## config.mk

```make
export PLATFORM = asap7
export DESIGN_NAME = spi_master
export DESIGN_NICKNAME = d
export VERILOG_FILES = /design/src/rtl/spi_pkg.sv /design/src/rtl/spi_clk_gen.sv /design/src/rtl/spi_master.sv
export SDC_FILE = /design/constraint.sdc
export NUM_CORES = 1
export LEC_CHECK = 0
export BUFFER_PORTS_ARGS = -buffer_cell BUFx2_ASAP7_75t_R
export CAP_MARGIN = 40
export CORE_ASPECT_RATIO = 2
export CORE_MARGIN = 3
export CORE_UTILIZATION = 40
export CORNER = BC
export CTS_CLUSTER_DIAMETER = 25
export DETAILED_ROUTE_END_ITERATION = 8
export GPL_ROUTABILITY_DRIVEN = 0
export PLACE_DENSITY = 0.61
export SYNTH_ARGS = -nofsm -noshare
export SYNTH_HDL_FRONTEND = slang
export SYNTH_SLANG_ARGS = --single-unit
```

## constraint.sdc

```tcl
# times in ps, capacitances in fF
create_clock -name clk -period 180 [get_ports clk]
set_clock_uncertainty 5 [all_clocks]
set_input_delay 45 -clock clk [delete_from_list [all_inputs] [get_ports clk]]
set_output_delay 45 -clock clk [all_outputs]
set_load 1 [all_outputs]
```

## src/rtl/spi_pkg.sv

```systemverilog
// Shared definitions for the SPI master slice.
package spi_pkg;

    localparam int SPI_DATA_W = 8;

    // {CPOL, CPHA}; only mode 0 is implemented.
    localparam logic [1:0] SPI_MODE = 2'b00;

    typedef enum logic [1:0] {
        IDLE,
        SETUP,
        XFER,
        HOLD
    } spi_state_e;

endpackage

```

## src/rtl/spi_clk_gen.sv

```systemverilog
// Half-period timer for the SPI master: paces every phase and
// produces a registered sclk plus one-cycle rise/fall strobes.
module spi_clk_gen
    import spi_pkg::*;
#(
    parameter int HALF = 2
) (
    input  logic clk,
    input  logic rst,
    input  logic en,
    input  logic run,
    output logic sclk,
    output logic tick,
    output logic rise,
    output logic fall
);

    localparam int CW = (HALF > 1) ? $clog2(HALF) : 1;
    localparam logic [CW-1:0] TOP = CW'(HALF - 1);
    localparam logic IDLE_LVL = SPI_MODE[1];

    logic [CW-1:0] cnt;

    assign tick = en && (cnt == TOP);
    assign rise = tick && run && (sclk == IDLE_LVL);
    assign fall = tick && run && (sclk != IDLE_LVL);

    always_ff @(posedge clk or negedge rst) begin
        if (!rst) begin
            cnt  <= '0;
            sclk <= IDLE_LVL;
        end else if (!en) begin
            cnt  <= '0;
            sclk <= IDLE_LVL;
        end else begin
            cnt <= tick ? '0 : cnt + 1'b1;
            if (tick && run) begin
                sclk <= ~sclk;
            end
        end
    end

endmodule

```

## src/rtl/spi_master.sv

```systemverilog
// SPI mode-0 master: phase FSM, half-period edge counter and the
// tx/rx shift registers; every pin is driven straight from a flop.
module spi_master
    import spi_pkg::*;
#(
    parameter int CLK_DIV   = 4,
    parameter int LSB_FIRST = 1
) (
    input  logic                  clk,
    input  logic                  rst,
    input  logic                  start,
    input  logic [SPI_DATA_W-1:0] tx_data,
    output logic                  busy,
    output logic                  done,
    output logic [SPI_DATA_W-1:0] rx_data,
    output logic                  sclk,
    output logic                  cs,
    output logic                  mosi,
    input  logic                  miso
);

    localparam int HALF = CLK_DIV / 2;
    localparam logic [3:0] LAST_TICK = 4'd15;
    localparam logic [3:0] LAST_FALL = 4'd14;

    spi_state_e state, state_n;
    logic [3:0] edge_cnt;
    logic [SPI_DATA_W-1:0] tx_sh;
    logic [SPI_DATA_W-1:0] rx_sh;
    logic en, run, tick, rise, fall;
    logic accept, finish;

    assign en = (state != IDLE);

    spi_clk_gen #(
        .HALF(HALF)
    ) u_clk_gen (
        .clk (clk),
        .rst (rst),
        .en  (en),
        .run (run),
        .sclk(sclk),
        .tick(tick),
        .rise(rise),
        .fall(fall)
    );

    always_ff @(posedge clk or negedge rst) begin
        if (!rst) begin
            state <= IDLE;
        end else begin
            state <= state_n;
        end
    end

    // The final XFER half-period is the low phase after the 8th fall,
    // so sclk must not toggle on that tick.
    always_comb begin
        state_n = state;
        accept  = 1'b0;
        finish  = 1'b0;
        run     = 1'b0;
        unique case (state)
            IDLE: begin
                if (start) begin
                    state_n = SETUP;
                    accept  = 1'b1;
                end
            end
            SETUP: begin
                run = 1'b1;
                if (tick) state_n = XFER;
            end
            XFER: begin
                run = (edge_cnt != LAST_TICK);
                if (tick && edge_cnt == LAST_TICK) state_n = HOLD;
            end
            HOLD: begin
                if (tick) begin
                    state_n = IDLE;
                    finish  = 1'b1;
                end
            end
            default: state_n = IDLE;
        endcase
    end

    always_ff @(posedge clk or negedge rst) begin
        if (!rst) begin
            edge_cnt <= '0;
        end else if (state != XFER) begin
            edge_cnt <= '0;
        end else if (tick) begin
            edge_cnt <= edge_cnt + 4'd1;
        end
    end

    always_ff @(posedge clk or negedge rst) begin
        if (!rst) begin
            cs      <= 1'b1;
            busy    <= 1'b0;
            done    <= 1'b0;
            mosi    <= 1'b0;
            tx_sh   <= '0;
            rx_sh   <= '0;
            rx_data <= '0;
        end else begin
            done <= finish;
            if (accept) begin
                cs    <= 1'b0;
                busy  <= 1'b1;
                tx_sh <= tx_data;
                rx_sh <= '0;
                mosi  <= (LSB_FIRST != 0) ? tx_data[0]
                                          : tx_data[SPI_DATA_W-1];
            end else if (finish) begin
                cs      <= 1'b1;
                busy    <= 1'b0;
                mosi    <= 1'b0;
                rx_data <= rx_sh;
            end else begin
                if (fall && edge_cnt != LAST_FALL) begin
                    if (LSB_FIRST != 0) begin
                        tx_sh <= tx_sh >> 1;
                        mosi  <= tx_sh[1];
                    end else begin
                        tx_sh <= tx_sh << 1;
                        mosi  <= tx_sh[SPI_DATA_W-2];
                    end
                end
                if (rise) begin
                    rx_sh <= (LSB_FIRST != 0)
                           ? {miso, rx_sh[SPI_DATA_W-1:1]}
                           : {rx_sh[SPI_DATA_W-2:0], miso};
                end
            end
        end
    end

endmodule

```

Yosys cells after proc, flatten, opt, wreduce, memory -nomap -nowiden
Cells that the tools add are included.
Widths: inputs -> output; s select.
{"block": "totals", "ff_bits": 36, "elab_cells": 74}
{"block": "classes", "add_sub_neg": 2, "eq_ne": 13, "mux": 29, "bitwise_logic": 2, "reduce_logical": 17}
{"cell": "$mux 8", "n": 6}
{"cell": "$mux 1", "n": 15}
{"cell": "$ne 2x2->1 const B", "n": 7}
{"cell": "$reduce_bool 2->1", "n": 5}
{"cell": "$mux 2", "n": 4}
{"cell": "$mux 4", "n": 2}
{"cell": "$ne 4x4->1 const B", "n": 2}
{"cell": "$pmux 2 s4", "n": 1}
{"cell": "$logic_and 1x1->1", "n": 6}
{"cell": "$reduce_and 2->1", "n": 3}
{"cell": "$add 4x1->4 const B", "n": 1}
{"cell": "$eq 2x2->1 const B", "n": 2}
{"cell": "$eq 4x4->1 const B", "n": 1}
{"cell": "$reduce_and 4->1", "n": 1}
{"cell": "$reduce_bool 3->1", "n": 1}
{"cell": "$eq 2x1->1 const B", "n": 1}
{"cell": "$logic_not 2->1", "n": 1}
{"cell": "$not 1->1", "n": 2}
{"cell": "$pmux 1 s2", "n": 1}
{"cell": "$add 1x1->1 const B", "n": 1}

Longest topological paths before layout
{"block": "depth", "word_depth": 8, "ltp_mapped": 7, "mapped_depth_nobuf": 5}

Modules after synthesis
A second synthesis with hierarchy kept.
{"block": "hier_totals", "cells_unflattened": 153, "hier_area_um2": 24.596}
{"mod": "spi_master", "instances": 1, "cells_per_inst": 141, "area_each_um2": 22.934, "seq_area_each_um2": 12.510}
{"mod": "spi_clk_gen", "instances": 1, "cells_per_inst": 12, "area_each_um2": 1.662, "seq_area_each_um2": 0.758}

Worst setup path after synthesis
OpenSTA, ideal clock, no wires.
{"block": "synth_path", "path_kind": "register -> register", "startpoint": "register state[1]", "endpoint": "register rx_sh[5]", "t_arrival_ps": 174.3, "required_time_ps": 160.2, "path_slack_ps": -14.0, "stages_incl_launch_ff": 7, "path_buffers": 1, "cell_sequence": "DFFASRHQNx1 > INVx2 > AND4x2 > OAI21x1 > BUFx6f > NAND2x1 > OA211x2"}
{"block": "synth_via", "elab_chain_len": 6}
{"element": "from (decl)", "line_no": "spi_master.sv:26", "text": "spi_state_e state, state_n;"}
{"element": "from (signal assigned)", "line_no": "spi_master.sv:52", "text": "state <= state_n;"}
{"element": "$eq 2x2->1 (tied with other cells)", "line_no": "spi_master.sv:63", "text": "unique case (state)"}
{"element": "$pmux 1 s2 / $logic_and 1x1->1 (equally long branches)", "line_no": "spi_master.sv:63, spi_clk_gen.sv:24"}
{"element": "$logic_and 1x1->1 / $mux 1 (equally long branches)", "line_no": "spi_clk_gen.sv:25, spi_master.sv:79"}
{"element": "$logic_and 1x1->1 / $mux 1 (equally long branches)", "line_no": "spi_clk_gen.sv:25, spi_master.sv:63"}
{"element": "$reduce_bool 2->1 (no source line) / $ne 2x2->1 (equally long branches)"}
{"element": "$reduce_and 2->1 (no source line)"}
{"element": "to (signal assigned)", "line_no": "spi_master.sv:132", "text": "rx_sh <= (LSB_FIRST != 0)"}
{"element": "to (decl)", "line_no": "spi_master.sv:29", "text": "logic [SPI_DATA_W-1:0] rx_sh;"}
Parallel ways exist; a longest one is shown, timed or not.
A chain may end at the register's enable or synchronous reset.

Final worst setup path
{"block": "layout_path", "startpoint": "register state[0]", "endpoint": "register rx_sh[1]"}
Same word-level chain as after synthesis.

==> metrics.yaml <==
synth:
  ys_warn_count: 1
  synth-seq-cells: 35
  yosys.area.top_type: "DFFASRHQNx1"
  yosys.area_share.xor_xnor: 0.00656
  synth_cell_types: 27
  synth_compound_area_frac: 0.205
  synth_comb_area_leader: "compound AO/OA/AOI/OAI gates"
  synth_area_leaders: "DFFASRHQNx1 (54%), NAND2x1 (8.9%), OA211x2 (6.2%), OA21x2 (5.4%), INVx1 (4.7%)"
  synthSimpleGateAreaFrac: 0.165
  synth-adder-area-share: 0
  synth_top_area_share: 0.543
  yosysSeqAreaShare: 0.543
  synth_area_per_cell_sq_um: 0.151
  syn_inst: 162
  syn_area_sq_um: 24.4
cts:
  cts_root_buf: "BUFx4"
  clockBufferDepth: 2
  clock_sinks: 35
  h-tree-depth: 2
  clk_latency_ps: 41
  path_clk_slew_ps: 15
  numCtsBuffers: 5
  cts_tree: "built"
floorplan:
  io_pins: 25
  num_rows: 40
  initial_core_util: 0.415
  die_area_sq_um: 197
  die_w_microns: 11.5
  die_h_microns: 17.1
  fp.coreArea_sq_um: 58.9
routing:
  drt-pass1-iter-count: 2
  vias: 1690
  viasPerCell: 5.23
  wl_microns: 493
  detail-route-antenna-nets: 0
  drtIter0Drc: 53
  wl_per_cell_microns: 1.53
  remaining_drc_errors: 0
power:
  total_power_mw: 1.50
  p_leak_nw: 15.5
  ir_worst_vdd_v: 0.0174
  p_per_area_nw_per_um2: 46100
worst_setup_path:
  cp-end-kind: "flip-flop"
  worstPathRequired_ps: 202
  path_class: "reg -> reg"
  cp.arrival_ps: 201
  worstSetupStartpointType: "flip-flop"
  crit_path_max_fanout: 8
final_layout:
  fin_cells: 323
  final_util: 0.551
  antenna_cells: 0
  area_growth_pct: 32.8
  regArea_sq_um: 13.3
  multi_input_area_sq_um: 9.24
  num-fill-cells: 347
  mostFrequentLayoutCells: "DFFASRHQNx1 (35), TIEHIx1 (35), INVx1 (26)"
  nets: 256
  drive_gt1_frac: 0.379
timing:
  period_needed_ps: 179
  fin_crit_sh: 0.994
  setup_viol: 0
  hold_viol: 0
  setup_tns_ps: 0
  slew_headroom: 0.809
  max_freq_mhz: 5590
  setup_ws_ps: 1.07
  tightestPinTransition_ps: 61.3
  rsz0062_at_grt: "yes"
  drv_slew: 0
placed_design:
  place_inst: 313
  dpl.hpwl_microns: 396
  post-place-ws_ps: 2.46
  port_buffers: 24
min_path:
  min_path_type: "in -> async"
global_route:
  grt_max_degree: 20
  gr-total-overflow: 0
  grt_pass1_vias: 1608
  grt_first_pass_wirelength_microns: 808
  grt.total_usage: 0.0319
flow_run:
  cap_viol_max_count: 0
run_status:
  status: "completed"
==> power by group <==
group	total [mW]	internal, mW	switching, mW
clock	0.161	0.0738	0.0876
combinational	0.766	0.430	0.336
sequential	0.569	0.473	0.0962
total	1.50	0.976	0.520
==> kinds of logic after synthesis <==
kind of cell,count (synthesis)
flip-flops,35
buffers and inverters,36
XOR/XNOR,1
AO/OA/AOI/OAI,44
other,1
AND/OR/NAND/NOR,45
==> state kept, by name (all words and copies together), names as in the netlist <==
name	cells
rx_data	8
tx_sh	7
busy	1
u_clk_gen.cnt	1
rx_sh	8
cs	1
u_clk_gen.sclk	1
state	2
mosi	1
done	1
edge_cnt	4
==> critical path, cell delays in order (launching register included) <==
cell	delay, ps
DFFASRHQNx1	51
BUFx3	20
AND4x2	27
OAI21x1	12
BUFx6f	19
NAND2x1	8
OA211x2	20
==> Yosys cell counts <==
library cell	n
AND3x1	6
OAI21x1	5
DFFASRHQNx1	35
INVx2	2
AND2x2	1
BUFx2	4
AO22x2	1
XOR2x2	1
BUFx3	2
NAND2x1	25
OR4x1	1
AO22x1	5
INVx3	1
TIEHIx1	1
AND4x2	1
OR2x4	1
BUFx6f	1
NOR2x1	2
AND3x2	1
OA21x2	13
AO221x2	1
AO21x1	3
OR2x2	1
AOI21x1	3
INVx1	26
OA211x2	13
OR3x1	6
==> per-layer routing <==
metal | GRT usage | wire, microns | up-vias | part of all wire
M5 | 0.0208 | 44 | 0 | 0.089
M4 | 0.0156 | 35 | 20 | 0.071
M1 | - | - | 657 | -
M3 | 0.0649 | 247 | 59 | 0.50
M6 | 0 | 0 | 0 | 0
M7 | 0 | 0 | - | 0
M2 | 0.0550 | 165 | 954 | 0.33
==> final timing paths <==
path	cells past startpoint	slack (ps)	end	startpoint
setup / recovery	6	1	rx_sh[1]$_DFFE_PN0P_	state[0]$_DFFE_PN0P_
hold / removal	1	6	tx_sh[5]$_DFFE_PN0P_	rst
setup reg to reg	6	1	rx_sh[1]$_DFFE_PN0P_	state[0]$_DFFE_PN0P_
hold reg to reg	2	43	cs$_DFFE_PN1P_	cs$_DFFE_PN1P_
max in group asynchronous	2	120	rx_data[3]$_DFFE_PN0P_	rst
min in group clk	2	12	tx_sh[7]$_DFFE_PN0P_	tx_data[7]
==> per-stage QoR <==
stage / area, sq um / hold slack (ps)
5_1_grt: 32.5 / 5.22
2_1_floorplan: 25.9 / 14.2
3_5_place_dp: 31.4 / 42.8
6_report: 32.5 / 5.59
4_1_cts: 32.1 / 5.47
3_3_place_gp: 31.4 / 42.9
==> what timing repair did <==
action / CTS / global route
hold endpoints to repair: 0 / 0
endpoints found under the setup margin: 1 / 12
setup buffers: 1 / 3
gates resized for setup: 0 / 2
hold buffers: 0 / 0
pin swaps: 0 / 5
==> cell type report <==
cell class	instances	share of cell area
Sequential cell	35	0.409
Multi-Input combinational cell	90	0.285
Timing Repair Buffer	48	0.128
Tap cell	80	0.0719
Tie cell	35	0.0472
Inverter	29	0.0409
Clock buffer	6	0.0180
Note: power is estimated with default switching activity, not from simulation.
